**src/rtl/alu_arbiter_if.sv**
```systemverilog
// Bus bundle between two requesters, the arbiter, a shared ALU and the response consumer.
// The slave modport is the arbiter's view; master is the environment's.
interface alu_arbiter_if;
    logic        req0_valid, req1_valid;
    logic        req0_ready, req1_ready;
    logic [3:0]  req0_op, req1_op;
    logic [31:0] req0_a, req0_b, req1_a, req1_b;
    logic [3:0]  alu_ctr;
    logic [31:0] alu_a, alu_b;
    logic [31:0] alu_result;
    logic        alu_zero;
    logic        rsp_valid, rsp_ready;
    logic        rsp_id;
    logic [31:0] rsp_result;
    logic        rsp_zero;

    modport slave (
        input  req0_valid, req1_valid, req0_op, req1_op,
        input  req0_a, req0_b, req1_a, req1_b,
        input  alu_result, alu_zero, rsp_ready,
        output req0_ready, req1_ready, alu_ctr, alu_a, alu_b,
        output rsp_valid, rsp_id, rsp_result, rsp_zero
    );

    modport master (
        output req0_valid, req1_valid, req0_op, req1_op,
        output req0_a, req0_b, req1_a, req1_b,
        output alu_result, alu_zero, rsp_ready,
        input  req0_ready, req1_ready, alu_ctr, alu_a, alu_b,
        input  rsp_valid, rsp_id, rsp_result, rsp_zero
    );
endinterface

```
**src/rtl/alu_arbiter.sv**
```systemverilog
// Round-robin arbiter sharing one ALU between two requesters; one operation in flight,
// mul/div held in EXEC for MULDIV_HOLD cycles, result captured and handed off in RESP.
module alu_arbiter #(
    parameter int unsigned MULDIV_HOLD = 3
) (
    input logic         clk,
    input logic         reset,
    alu_arbiter_if.slave bus
);
    localparam logic [1:0] IDLE = 2'd0;
    localparam logic [1:0] EXEC = 2'd1;
    localparam logic [1:0] RESP = 2'd2;
    localparam logic [3:0] HOLD = 4'(MULDIV_HOLD);

    logic [1:0]  state_q, state_d;
    logic        last_q, last_d;
    logic        id_q, id_d;
    logic [3:0]  op_q, op_d;
    logic [31:0] a_q, a_d;
    logic [31:0] b_q, b_d;
    logic [3:0]  cnt_q, cnt_d;
    logic [31:0] result_q, result_d;
    logic        zero_q, zero_d;

    logic        grant;
    logic        xfer;
    logic [3:0]  sel_op;

    // Contention goes to whoever did not win last; a lone requester always wins.
    always_comb begin
        if (bus.req0_valid && bus.req1_valid) grant = ~last_q;
        else                                  grant = bus.req1_valid;
        xfer   = (state_q == IDLE) && (bus.req0_valid || bus.req1_valid) && !reset;
        sel_op = grant ? bus.req1_op : bus.req0_op;
    end

    assign bus.req0_ready = xfer & ~grant;
    assign bus.req1_ready = xfer & grant;

    always_comb begin
        state_d  = state_q;
        last_d   = last_q;
        id_d     = id_q;
        op_d     = op_q;
        a_d      = a_q;
        b_d      = b_q;
        cnt_d    = cnt_q;
        result_d = result_q;
        zero_d   = zero_q;
        case (state_q)
            IDLE: begin
                if (xfer) begin
                    last_d  = grant;
                    id_d    = grant;
                    op_d    = sel_op;
                    a_d     = grant ? bus.req1_a : bus.req0_a;
                    b_d     = grant ? bus.req1_b : bus.req0_b;
                    cnt_d   = (sel_op == 4'd8 || sel_op == 4'd9) ? HOLD : 4'd1;
                    state_d = EXEC;
                end
            end
            EXEC: begin
                cnt_d = cnt_q - 4'd1;
                if (cnt_q == 4'd1) begin
                    result_d = bus.alu_result;
                    zero_d   = bus.alu_zero;
                    state_d  = RESP;
                end
            end
            RESP: begin
                if (bus.rsp_ready) state_d = IDLE;
            end
            default: state_d = IDLE;
        endcase
    end

    always_ff @(posedge clk or posedge reset) begin
        if (reset) begin
            state_q  <= IDLE;
            last_q   <= 1'b1;
            id_q     <= 1'b0;
            op_q     <= '0;
            a_q      <= '0;
            b_q      <= '0;
            cnt_q    <= '0;
            result_q <= '0;
            zero_q   <= 1'b0;
        end else begin
            state_q  <= state_d;
            last_q   <= last_d;
            id_q     <= id_d;
            op_q     <= op_d;
            a_q      <= a_d;
            b_q      <= b_d;
            cnt_q    <= cnt_d;
            result_q <= result_d;
            zero_q   <= zero_d;
        end
    end

    assign bus.alu_ctr    = op_q;
    assign bus.alu_a      = a_q;
    assign bus.alu_b      = b_q;
    assign bus.rsp_valid  = (state_q == RESP);
    assign bus.rsp_id     = id_q;
    assign bus.rsp_result = result_q;
    assign bus.rsp_zero   = zero_q;
endmodule

```
**src/flat_wrapper.sv**
```systemverilog
// flat-port wrapper written by rule: the top's interface ports become plain ports
module alu_arbiter_flat 
#(
    parameter int unsigned MULDIV_HOLD = 3
)
  (clk, reset, bus_req0_valid, bus_req1_valid, bus_req0_op, bus_req1_op, bus_req0_a, bus_req0_b, bus_req1_a, bus_req1_b, bus_alu_result, bus_alu_zero, bus_rsp_ready, bus_req0_ready, bus_req1_ready, bus_alu_ctr, bus_alu_a, bus_alu_b, bus_rsp_valid, bus_rsp_id, bus_rsp_result, bus_rsp_zero);
  alu_arbiter_if bus_i ();
  input logic clk;
  input logic reset;
  input wire logic [$bits(bus_i.req0_valid)-1:0] bus_req0_valid;
  input wire logic [$bits(bus_i.req1_valid)-1:0] bus_req1_valid;
  input wire logic [$bits(bus_i.req0_op)-1:0] bus_req0_op;
  input wire logic [$bits(bus_i.req1_op)-1:0] bus_req1_op;
  input wire logic [$bits(bus_i.req0_a)-1:0] bus_req0_a;
  input wire logic [$bits(bus_i.req0_b)-1:0] bus_req0_b;
  input wire logic [$bits(bus_i.req1_a)-1:0] bus_req1_a;
  input wire logic [$bits(bus_i.req1_b)-1:0] bus_req1_b;
  input wire logic [$bits(bus_i.alu_result)-1:0] bus_alu_result;
  input wire logic [$bits(bus_i.alu_zero)-1:0] bus_alu_zero;
  input wire logic [$bits(bus_i.rsp_ready)-1:0] bus_rsp_ready;
  output wire logic [$bits(bus_i.req0_ready)-1:0] bus_req0_ready;
  output wire logic [$bits(bus_i.req1_ready)-1:0] bus_req1_ready;
  output wire logic [$bits(bus_i.alu_ctr)-1:0] bus_alu_ctr;
  output wire logic [$bits(bus_i.alu_a)-1:0] bus_alu_a;
  output wire logic [$bits(bus_i.alu_b)-1:0] bus_alu_b;
  output wire logic [$bits(bus_i.rsp_valid)-1:0] bus_rsp_valid;
  output wire logic [$bits(bus_i.rsp_id)-1:0] bus_rsp_id;
  output wire logic [$bits(bus_i.rsp_result)-1:0] bus_rsp_result;
  output wire logic [$bits(bus_i.rsp_zero)-1:0] bus_rsp_zero;
  assign bus_i.req0_valid = bus_req0_valid;
  assign bus_i.req1_valid = bus_req1_valid;
  assign bus_i.req0_op = bus_req0_op;
  assign bus_i.req1_op = bus_req1_op;
  assign bus_i.req0_a = bus_req0_a;
  assign bus_i.req0_b = bus_req0_b;
  assign bus_i.req1_a = bus_req1_a;
  assign bus_i.req1_b = bus_req1_b;
  assign bus_i.alu_result = bus_alu_result;
  assign bus_i.alu_zero = bus_alu_zero;
  assign bus_i.rsp_ready = bus_rsp_ready;
  assign bus_req0_ready = bus_i.req0_ready;
  assign bus_req1_ready = bus_i.req1_ready;
  assign bus_alu_ctr = bus_i.alu_ctr;
  assign bus_alu_a = bus_i.alu_a;
  assign bus_alu_b = bus_i.alu_b;
  assign bus_rsp_valid = bus_i.rsp_valid;
  assign bus_rsp_id = bus_i.rsp_id;
  assign bus_rsp_result = bus_i.rsp_result;
  assign bus_rsp_zero = bus_i.rsp_zero;
  alu_arbiter #(.MULDIV_HOLD(MULDIV_HOLD)) u_core (.clk(clk), .reset(reset), .bus(bus_i));
endmodule
```
**config.mk**
```make
export PLATFORM = asap7
export DESIGN_NAME = alu_arbiter_flat
export DESIGN_NICKNAME = d
export VERILOG_FILES = /design/src/rtl/alu_arbiter_if.sv /design/src/rtl/alu_arbiter.sv /design/src/flat_wrapper.sv
export SDC_FILE = /design/constraint.sdc
export NUM_CORES = 1
export LEC_CHECK = 0
export ABC_AREA = 1
export BUFFER_PORTS_ARGS = -buffer_cell BUFx2_ASAP7_75t_R
export CAP_MARGIN = 30
export CORE_UTILIZATION = 54
export CORNER = WC
export CTS_CLUSTER_DIAMETER = 25
export DETAILED_ROUTE_END_ITERATION = 10
export PLACE_DENSITY = 0.92
export SYNTH_ARGS = -nofsm -noshare
export SYNTH_HDL_FRONTEND = slang
export SYNTH_SLANG_ARGS = --single-unit
```
**constraint.sdc**
```tcl
# times in ps, capacitances in fF
create_clock -name clk -period 2380 [get_ports clk]
set_input_delay 357 -clock clk [delete_from_list [all_inputs] [get_ports clk]]
set_output_delay 357 -clock clk [all_outputs]
set_load 0.5 [all_outputs]
```
==> flow_metrics.py, run 1 <==
metrics = {
    "run_status": {
        "outcome": "completed",
    },
    "synthesis": {
        "synth_top_area_share_pct": 49.3,
        "ys_seq_area_share_pct": 49.3,
        "synth_area_um2": 83.7,
        "synth-simple-area-share_pct": 20.9,
        "async_flop_share_pct": 100,
        "synth.most_common_cell": "AO21x1",
        "postSynthAreaPerCell_um2": 0.133,
        "synth.top_cells.by_count": "153 x AO21x1, 114 x INVx1, 109 x DFFASRHQNx1",
        "yosys-top-cells-area": "DFFASRHQNx1 49%, AO21x1 16%, NOR2x1 6.8%",
        "synth_flop_cell": "DFFASRHQNx1",
        "synth-xor-area-share_pct": 0,
        "yosysWarnings": 1,
        "synth_comb_area_leader": "simple AND/OR/NAND/NOR gates",
        "ys_ff_latch": 109,
        "synth_cell_type_count": 26,
        "synthAdderAreaFrac_pct": 0,
        "yosys.area.top_type": "DFFASRHQNx1",
        "synth_cells": 630,
        "synth_compound_area_share_pct": 18.9,
    },
    "global_routing": {
        "grt_pass1_vias": 6515,
        "grt_usage_pct": 11.4,
        "grt_max_degree": 87,
        "grt_first_pass_wirelength_um": 3100,
        "overflow": 0,
    },
    "sta": {
        "maxSlewViolCount": 0,
        "max_freq_mhz": 959,
        "fin_crit_ps": 1042,
        "rsz0062_at_grt": "false",
        "worst_slew_pin_slew_ps": 265,
        "setup_tns_ps": 0,
        "setup_violations": 0,
        "hold_viol": 0,
        "slew_headroom_pct": 17.3,
        "finalClockSkew_ps": 6.41,
        "whs_ps": 101,
        "fin_crit_sh_pct": 43.8,
    },
    "route": {
        "dr_total_vias": 6680,
        "drtAntennaViolNets": 0,
        "post-route-drc-count": 0,
        "m3_length_um": 900,
        "wl_m2_um": 600,
        "dr_wl_m4_um": 273,
        "drt_first_iter_violations": 161,
        "route.detailed.vias_per_inst": 6.13,
        "drt_wl_total_um": 1930,
        "dr.pass1.iters": 4,
        "wl_per_cell_um": 1.77,
    },
    "place": {
        "gp_congestion": 0.572,
        "io_buffers": 278,
        "numPlacedInstances": 1073,
        "dpl.hpwl_um": 1510,
    },
    "worst_setup_path": {
        "cp.arrival_ps": 685,
        "critPathRequiredTime_ps": 2023,
        "cp-end-kind": "primary output",
        "worstReg2RegStart": "u_core.last_q$_DFFE_PP1P_",
        "critPathLaunch": "bus_req1_valid",
        "startpoint_type": "input port",
        "crit_chain": "BUFx2 -> INVx2 -> AO21x2 -> NOR2x2 -> AND2x4 -> BUFx2",
        "critPathKind": "input port to primary output",
        "cpMostUsedCell": "BUFx2",
        "path_max_fanout": 34,
        "cp_slowest_cell": "NOR2x2",
        "max_stage_delay_ps": 108,
    },
    "cts": {
        "cts_resized": 0,
        "insertion_delay_ps": 96,
        "htree_levels": 3,
        "root_buffer": "BUFx4",
        "cts_tree": "done",
        "cts_buffers": 9,
        "clk_path_buf_depth": 2,
        "cts_setup_buffers": 0,
        "clk_pin_slew_ps": 44,
        "clock-sinks": 109,
        "ctsHoldBuffers": 0,
    },
    "power_and_ir_drop": {
        "leakagePower_nw": 1030,
        "ir_drop_mv": 0.603,
        "finalPower_mw": 0.208,
        "power_density_nw_per_um2": 1890,
    },
    "flow_run": {
        "maxCapViolations": 0,
    },
    "final_layout": {
        "synthToLayoutAreaGrowth_pct": 31.6,
        "fin_nets": 1168,
        "layout-drive-gt1-share_pct": 37.7,
        "instances_no_fill": 1089,
        "num_antenna_cells": 0,
    },
    "worst_hold_path": {
        "min-delay-start": "u_core.bus.alu_a[15]$_DFFE_PP0P_",
        "hp-class": "flop to flop",
    },
    "die": {
        "fp.dieW_um": 14.5,
        "die_y_um": 14.5,
        "coreArea_um2": 151,
        "fp.dieArea_um2": 209,
        "ios": 279,
        "start_util_pct": 55.5,
        "fp-row-count": 45,
    },
}
==> cell usage in the layout (no fill, tap or decap) <==
master and n:
NAND2x2 9, BUFx8 2, OR2x2 1, OR3x1 2, INVx2 3, INVx4 3, DFFASRHQNx1 109, AND3x1 37
AND2x4 3, BUFx4 9, INVx1 113, AOI22x1 10, AO21x1 153, AO21x2 1, BUFx10 3, OA21x2 1
TIEHIx1 109, BUFx2 283, NOR2x2 1, BUFx6f 1, AND4x1 1, AOI21x1 4, BUFx3 1, NAND2x1 16
NOR2x1 65, OAI21x1 3, AND2x2 56
==> sequential cells by signal, indices dropped and copies added, names as in the netlist <==
name	flops
u_core.bus.alu_a	32
u_core.bus.alu_b	32
u_core.bus.rsp_result	32
u_core.bus.alu_ctr	4
u_core.cnt_q	4
u_core.state_q	2
u_core.bus.rsp_id	1
u_core.bus.rsp_zero	1
u_core.last_q	1
==> worst max-delay path: cells and delay by family <==
family          cells  cell delay (ps)
simple gates        2              193
compound gates      1               42
buf+inv             3               87
==> kinds of logic (layout without fill, tap and decap cells) <==
family	after synthesis	count (layout)
and+or+nand+nor	191	191
AOI/OAI and AO/OA	172	172
DFF	109	109
other	1	109
buffers and inverters	157	418
==> area by class of cell <==
| class | count | area (um^2) |
|---|---|---|
| repair buffers | 284 | 20.8 |
| tie cells | 109 | 4.77 |
| clock inverters | 1 | 0.0875 |
| clock buffers | 15 | 1.95 |
| well taps | 90 | 2.62 |
| multi-input cells | 363 | 33.3 |
| flip-flops and latches | 109 | 41.3 |
| inverters | 118 | 5.29 |
| fillers | 809 | 40.7 |
==> power by group <==
part	internal (mW)	total, mW	switching (mW)
clock network	0.0122	0.0252	0.0130
registers	0.0697	0.0812	0.0112
logic	0.0519	0.101	0.0486
total	0.134	0.208	0.0729
==> per-stage QoR <==
stage	setup WS (ps)	utilization, %	instance area, um^2
floorplan	1359	-	88.5
global placement	1342	71.7	108
detailed placement	1337	71.7	108
CTS	1337	73.0	110
global route	1323	73.0	110
finish	1338	73.0	110
==> worst paths after layout <==
check	endpoint	slack (ps)	depth (start not counted)
max reg2reg	u_core.bus.alu_a[10]$_DFFE_PP0P_	1845	5
min	u_core.bus.alu_a[15]$_DFFE_PP0P_	101	3
min in group asynchronous	u_core.bus.alu_a[31]$_DFFE_PP0P_	301	2
max	bus_req1_ready	1338	6
min reg2reg	u_core.bus.alu_a[15]$_DFFE_PP0P_	101	3
max in group asynchronous	u_core.bus.rsp_result[7]$_DFFE_PP0P_	1859	3
==> layer usage <==
layer  up-vias  share of wire [%]  global-route usage (%)
M7           -                  0                       0
M6           0                  0                       0
M5           0                8.1                    5.83
M4         175                 14                    4.94
M3         581                 47                    22.3
M2        3347                 31                    23.6
M1        2577                  -                       -
Note: power is estimated with default switching activity, not from simulation.
==> inputs of run 2 (changes only) <==
ABC_AREA = 0   (was 1)
CORE_UTILIZATION = 45   (was 54)
PLACE_DENSITY = 0.82   (was 0.92)
clock period = 880 ps   (was 2380 ps; I/O delays follow)
==> flow_metrics.py, run 2 <==
metrics = {
    "cts": {
        "root_buffer": "BUFx4",
        "insertion_delay_ps": 100,
        "cts_buffers": 9,
        "clk_path_buf_depth": 2,
        "cts_tree": "done",
        "htree_levels": 3,
        "ctsHoldBuffers": 0,
        "cts_resized": 0,
        "cts_setup_buffers": 0,
        "clock-sinks": 109,
        "clk_pin_slew_ps": 51,
    },
    "worst_hold_path": {
        "hold_path_depth": 2,
        "min-delay-start": "bus_alu_result[3]",
        "hp-class": "input port to flop",
        "holdPathEnd": "u_core.bus.rsp_result[3]$_DFFE_PP0P_",
    },
    "place": {
        "io_buffers": 278,
        "pre_cts_ws_ps": 317,
        "dpl.hpwl_um": 1550,
        "gp_congestion": 0.566,
    },
    "sta": {
        "slew_headroom_pct": 10.7,
        "setup_ws_ps": 287,
        "maxSlewViolCount": 0,
        "setup_tns_ps": 0,
        "rsz0062_at_grt": "false",
        "max_freq_mhz": 1690,
        "fin_crit_ps": 593,
        "setup_violations": 0,
        "fin_crit_sh_pct": 67.4,
        "finalClockSkew_ps": 9.43,
        "hold_viol": 0,
        "worst_slew_pin_slew_ps": 286,
        "whs_ps": 56.5,
    },
    "die": {
        "fp-row-count": 50,
        "coreArea_um2": 186,
        "fp.dieW_um": 15.8,
        "fp.dieArea_um2": 250,
        "ios": 279,
        "die_y_um": 15.8,
        "start_util_pct": 46.3,
    },
    "power_and_ir_drop": {
        "leakagePower_nw": 1100,
        "pwr-share-clk_pct": 10.6,
        "internal-power_mw": 0.404,
        "ir_drop_mv": 1.33,
        "power_density_nw_per_um2": 5370,
        "p_comb_share_pct": 51.5,
        "finalPower_mw": 0.600,
        "swShare_pct": 32.5,
        "p_seq_share_pct": 37.9,
        "switching_power_mw": 0.195,
    },
    "final_layout": {
        "final_cell_mix": "279 x BUFx2, 127 x AND2x2, 109 x DFFASRHQNx1, 109 x TIEHIx1, 107 x INVx1",
        "synthToLayoutAreaGrowth_pct": 30.0,
        "num_antenna_cells": 0,
        "layout-drive-gt1-share_pct": 54.8,
        "fin_nets": 1168,
        "final_common_cell": "BUFx2",
    },
    "worst_setup_path": {
        "cp.arrival_ps": 461,
        "cp-end-kind": "primary output",
        "cp_slowest_cell": "DFFASRHQNx1",
        "reg2reg_to": "u_core.bus.alu_b[12]$_DFFE_PP0P_",
        "worstReg2RegStart": "u_core.state_q[1]$_DFFE_PP0P_",
        "max_stage_delay_ps": 121,
        "crit_chain": "OA21x2 -> NAND2x1 -> INVx2 -> BUFx2",
        "path_max_fanout": 38,
        "startpoint_type": "flop",
        "critPathKind": "flop to primary output",
        "ff2ff_path_depth": 5,
        "critPathRequiredTime_ps": 748,
        "reg2reg_setup_slack_ps": 351,
    },
    "synthesis": {
        "yosys-top-cells-area": "DFFASRHQNx1 48%, AND2x2 13%, OA21x2 12%",
        "synth_area_um2": 86.0,
        "synth.top_cells.by_count": "127 x AND2x2, 109 x DFFASRHQNx1, 108 x INVx1",
        "yosys.area.top_type": "DFFASRHQNx1",
        "ys_seq_area_share_pct": 48.0,
        "synth_top_area_share_pct": 48.0,
        "synth_cells": 632,
        "synth_cell_type_count": 27,
        "async_flop_share_pct": 100,
        "synth.most_common_cell": "AND2x2",
        "synth_flop_cell": "DFFASRHQNx1",
        "yosysWarnings": 1,
        "postSynthAreaPerCell_um2": 0.136,
        "ys_ff_latch": 109,
    },
    "global_routing": {
        "overflow": 0,
        "grt_first_pass_wirelength_um": 3190,
        "grt_max_degree": 74,
        "grt_usage_pct": 9.98,
        "grt_pass1_vias": 6490,
    },
    "route": {
        "drtAntennaViolNets": 0,
        "post-route-drc-count": 0,
        "drt_first_iter_violations": 149,
        "m3_length_um": 861,
        "dr.pass1.iters": 3,
        "wl_m2_um": 711,
        "drt_wl_total_um": 2070,
        "wl_per_cell_um": 1.88,
        "route.detailed.vias_per_inst": 6.21,
        "dr_wl_m4_um": 324,
        "dr_total_vias": 6823,
    },
    "flow_run": {
        "maxCapViolations": 0,
    },
    "run_status": {
        "outcome": "completed",
    },
}
[run 2: worst max-delay path, delay by kind of cell, from the launching register on]
| family | cells | cell delay [ps] |
|---|---|---|
| AOI/OAI and AO/OA | 1 | 115 |
| buffers and inverters | 2 | 56 |
| DFF | 1 | 121 |
| and+or+nand+nor | 1 | 66 |
[run 2: power groups by stage]
stage          Combinational [mW]  Clock (mW)  Sequential [mW]
6_report                    0.309      0.0633            0.228
5_1_grt                     0.326      0.0680            0.230
4_1_cts                     0.312      0.0646            0.228
3_5_place_dp                0.310           0            0.232
3_3_place_gp                0.308           0            0.231
2_1_floorplan               0.234           0            0.230
[run 2: logic make-up (layout without fill, tap and decap cells)]
| family | after synthesis | after routing | share of synthesized area (%) |
|---|---|---|---|
| other | 1 | 109 | 0.0509 |
| flip-flops | 109 | 109 | 48.0 |
| AO/OA/AOI/OAI | 145 | 145 | 16.9 |
| buffers and inverters | 152 | 411 | 11.2 |
| AND/OR/NAND/NOR | 224 | 224 | 23.7 |
| XOR/XNOR | 1 | 1 | 0.186 |
[run 2: layout make-up]
cell class                 count  area [um^2]
clock buffer                  10         1.12
clock inverter                 6        0.860
fill                        1063         74.1
inverter                     111         4.94
multi-input combinational    370         35.0
sequential                   109         41.3
tap                          100         2.92
tie                          109         4.77
timing repair buffer         284         20.8
[run 2: worst max-delay path by stage]
stage	slack (ps)	start	end	depth (start not counted)
final	287	u_core.last_q$_DFFE_PP1P_	bus_req1_ready	4
after global routing	266	u_core.last_q$_DFFE_PP1P_	bus_req1_ready	4
after CTS	283	u_core.last_q$_DFFE_PP1P_	bus_req1_ready	4
after detailed placement	317	bus_req0_valid	u_core.bus.alu_b[12]$_DFFE_PP0P_	7
after global placement	318	bus_req0_valid	u_core.bus.alu_b[8]$_DFFE_PP0P_	7
after floorplan	84	reset	u_core.last_q$_DFFE_PP1P_	1
[run 2: through the flow]
step / cell area (um^2) / instances / util, %
2_1_floorplan: 90.7 / 740 / -
5_1_grt: 112 / 1099 / 60.1
6_report: 112 / 1099 / 60.1
3_5_place_dp: 110 / 1083 / 59.1
3_3_place_gp: 110 / 1083 / 59.1
4_1_cts: 112 / 1099 / 60.1
[run 2: per-layer routing]
layer	part of all wire (%)	global-route usage, %
M6	0	0
M7	0	0
M2	34	22.8
M3	42	17.6
M5	8.1	4.86
M4	16	4.50
==> inputs of run 3 (changes only) <==
CORE_UTILIZATION = 50   (was 45)
PLACE_DENSITY = 0.86   (was 0.82)
clock period = 571 ps   (was 880 ps; I/O delays follow)
==> flow_metrics.py, run 3 (synthesized netlist as in run 2, its figures left out) <==
metrics = {
    "run_status": {
        "outcome": "completed",
    },
    "worst_setup_path": {
        "cp_slowest_cell": "DFFASRHQNx1",
        "startpoint_type": "flop",
        "cp-end-kind": "primary output",
        "cp.arrival_ps": 428,
        "ff2ff_path_depth": 5,
        "reg2reg_setup_slack_ps": 136,
        "critPathRequiredTime_ps": 485,
        "critPathBufInv": 2,
        "critPathKind": "flop to primary output",
        "worstReg2RegStart": "u_core.state_q[0]$_DFFE_PP0P_",
        "max_stage_delay_ps": 119,
        "path_delay_family": "flip-flops",
        "path_max_fanout": 26,
        "crit_chain": "OA21x2 -> NAND2x1 -> INVx2 -> BUFx2",
        "reg2reg_to": "u_core.bus.rsp_result[23]$_DFFE_PP0P_",
    },
    "route": {
        "wl_per_cell_um": 1.86,
        "drt_wl_total_um": 2050,
        "drt_first_iter_violations": 117,
        "dr_total_vias": 6893,
        "dr.pass1.iters": 4,
        "post-route-drc-count": 0,
        "route.detailed.vias_per_inst": 6.25,
        "drtAntennaViolNets": 0,
    },
    "sta": {
        "slew_headroom_pct": 28.9,
        "finalClockSkew_ps": 6.85,
        "fin_crit_sh_pct": 90.0,
        "setup_tns_ps": 0,
        "hold_viol": 0,
        "worst_slew_pin_slew_ps": 228,
        "setup_ws_ps": 57.4,
        "maxSlewViolCount": 0,
        "fin_crit_ps": 514,
        "setup_violations": 0,
        "max_freq_mhz": 1950,
        "rsz0062_at_grt": "false",
    },
    "power_and_ir_drop": {
        "leakagePower_nw": 1110,
        "p_seq_share_pct": 38.0,
        "internal-power_mw": 0.621,
        "ir_drop_mv": 2.67,
        "swShare_pct": 32.6,
        "pwr-share-clk_pct": 10.0,
        "p_comb_share_pct": 52.0,
        "switching_power_mw": 0.301,
        "power_density_nw_per_um2": 8230,
    },
    "final_layout": {
        "final_cell_mix": "285 x BUFx2, 127 x AND2x2, 109 x DFFASRHQNx1, 109 x TIEHIx1, 107 x INVx1",
        "layout-drive-gt1-share_pct": 55.1,
        "num_antenna_cells": 0,
        "final_common_cell": "BUFx2",
        "fin_nets": 1175,
        "synthToLayoutAreaGrowth_pct": 30.4,
    },
    "die": {
        "coreArea_um2": 169,
        "fp.dieW_um": 15.1,
        "die_y_um": 15.1,
        "fp.dieArea_um2": 228,
        "start_util_pct": 50.8,
        "ios": 279,
        "fp-row-count": 48,
    },
    "cts": {
        "clk_path_buf_depth": 2,
        "cts_setup_buffers": 0,
        "cts_tree": "done",
        "htree_levels": 3,
        "ctsHoldBuffers": 0,
        "clock-sinks": 109,
        "clk_pin_slew_ps": 49,
        "cts_resized": 0,
        "root_buffer": "BUFx4",
        "cts_buffers": 9,
        "insertion_delay_ps": 97,
    },
    "worst_hold_path": {
        "hold_path_depth": 2,
        "min-delay-start": "bus_alu_result[19]",
        "holdPathEnd": "u_core.bus.rsp_result[19]$_DFFE_PP0P_",
        "hp-class": "input port to flop",
    },
    "global_routing": {
        "grt_usage_pct": 10.9,
        "grt_first_pass_wirelength_um": 3190,
        "grt_max_degree": 72,
        "overflow": 0,
        "grt_pass1_vias": 6588,
    },
    "place": {
        "pre_cts_ws_ps": 132,
        "gp_congestion": 0.575,
        "dpl.hpwl_um": 1550,
        "io_buffers": 278,
    },
    "flow_run": {
        "maxCapViolations": 0,
    },
}
## run 3: changes by cell type in the layout (fill, tap and decap cells not counted), sizes merged
cell	before	now
BUF	294	301
## run 3: metrics by stage
stage / power (mW) / util, % / instance area [um^2] / instances / hold slack, ps
2_1_floorplan: 0.714 / - / 90.7 / 740 / 80.7
3_5_place_dp: 0.837 / 65.2 / 110 / 1086 / 86.8
6_report: 0.923 / 66.2 / 112 / 1102 / 11.6
3_3_place_gp: 0.831 / 65.2 / 110 / 1086 / 87.1
4_1_cts: 0.927 / 66.2 / 112 / 1102 / 7.77
5_1_grt: 0.961 / 66.2 / 112 / 1102 / 3.16
## run 3: worst max path at each step
stage,startpoint,to,slack (ps),cells after the start
after floorplan,reset,u_core.last_q$_DFFE_PP1P_,152,1
after global placement,bus_req0_valid,u_core.bus.alu_b[21]$_DFFE_PP0P_,133,7
after detailed placement,bus_req0_valid,u_core.bus.alu_b[24]$_DFFE_PP0P_,132,7
after CTS,u_core.last_q$_DFFE_PP1P_,bus_req1_ready,53,4
after global routing,u_core.last_q$_DFFE_PP1P_,bus_req1_ready,33,4
final,u_core.last_q$_DFFE_PP1P_,bus_req1_ready,57,4
## run 3: area by class of cell
class	instances	area, um^2
tap	96	2.80
sequential	109	41.3
multi-input combinational	370	35.0
tie	109	4.77
timing repair buffer	291	21.5
clock buffer	10	1.09
clock inverter	6	0.758
fill	900	57.2
inverter	111	4.94
## run 3: metal layers
metal	up-vias	wire length [um]	GRT usage (%)
M5	0	148	4.72
M7	-	0	0
M6	0	0	0
M1	2604	-	-
M4	154	323	5.16
M2	3556	696	24.5
M3	579	882	19.6
## run 3: power groups by stage
stage / registers [mW] / logic [mW] / clock network, mW
2_1_floorplan: 0.354 / 0.360 / 0
3_3_place_gp: 0.355 / 0.476 / 0
3_5_place_dp: 0.357 / 0.480 / 0
4_1_cts: 0.351 / 0.482 / 0.0940
5_1_grt: 0.355 / 0.506 / 0.0991
6_report: 0.351 / 0.480 / 0.0925
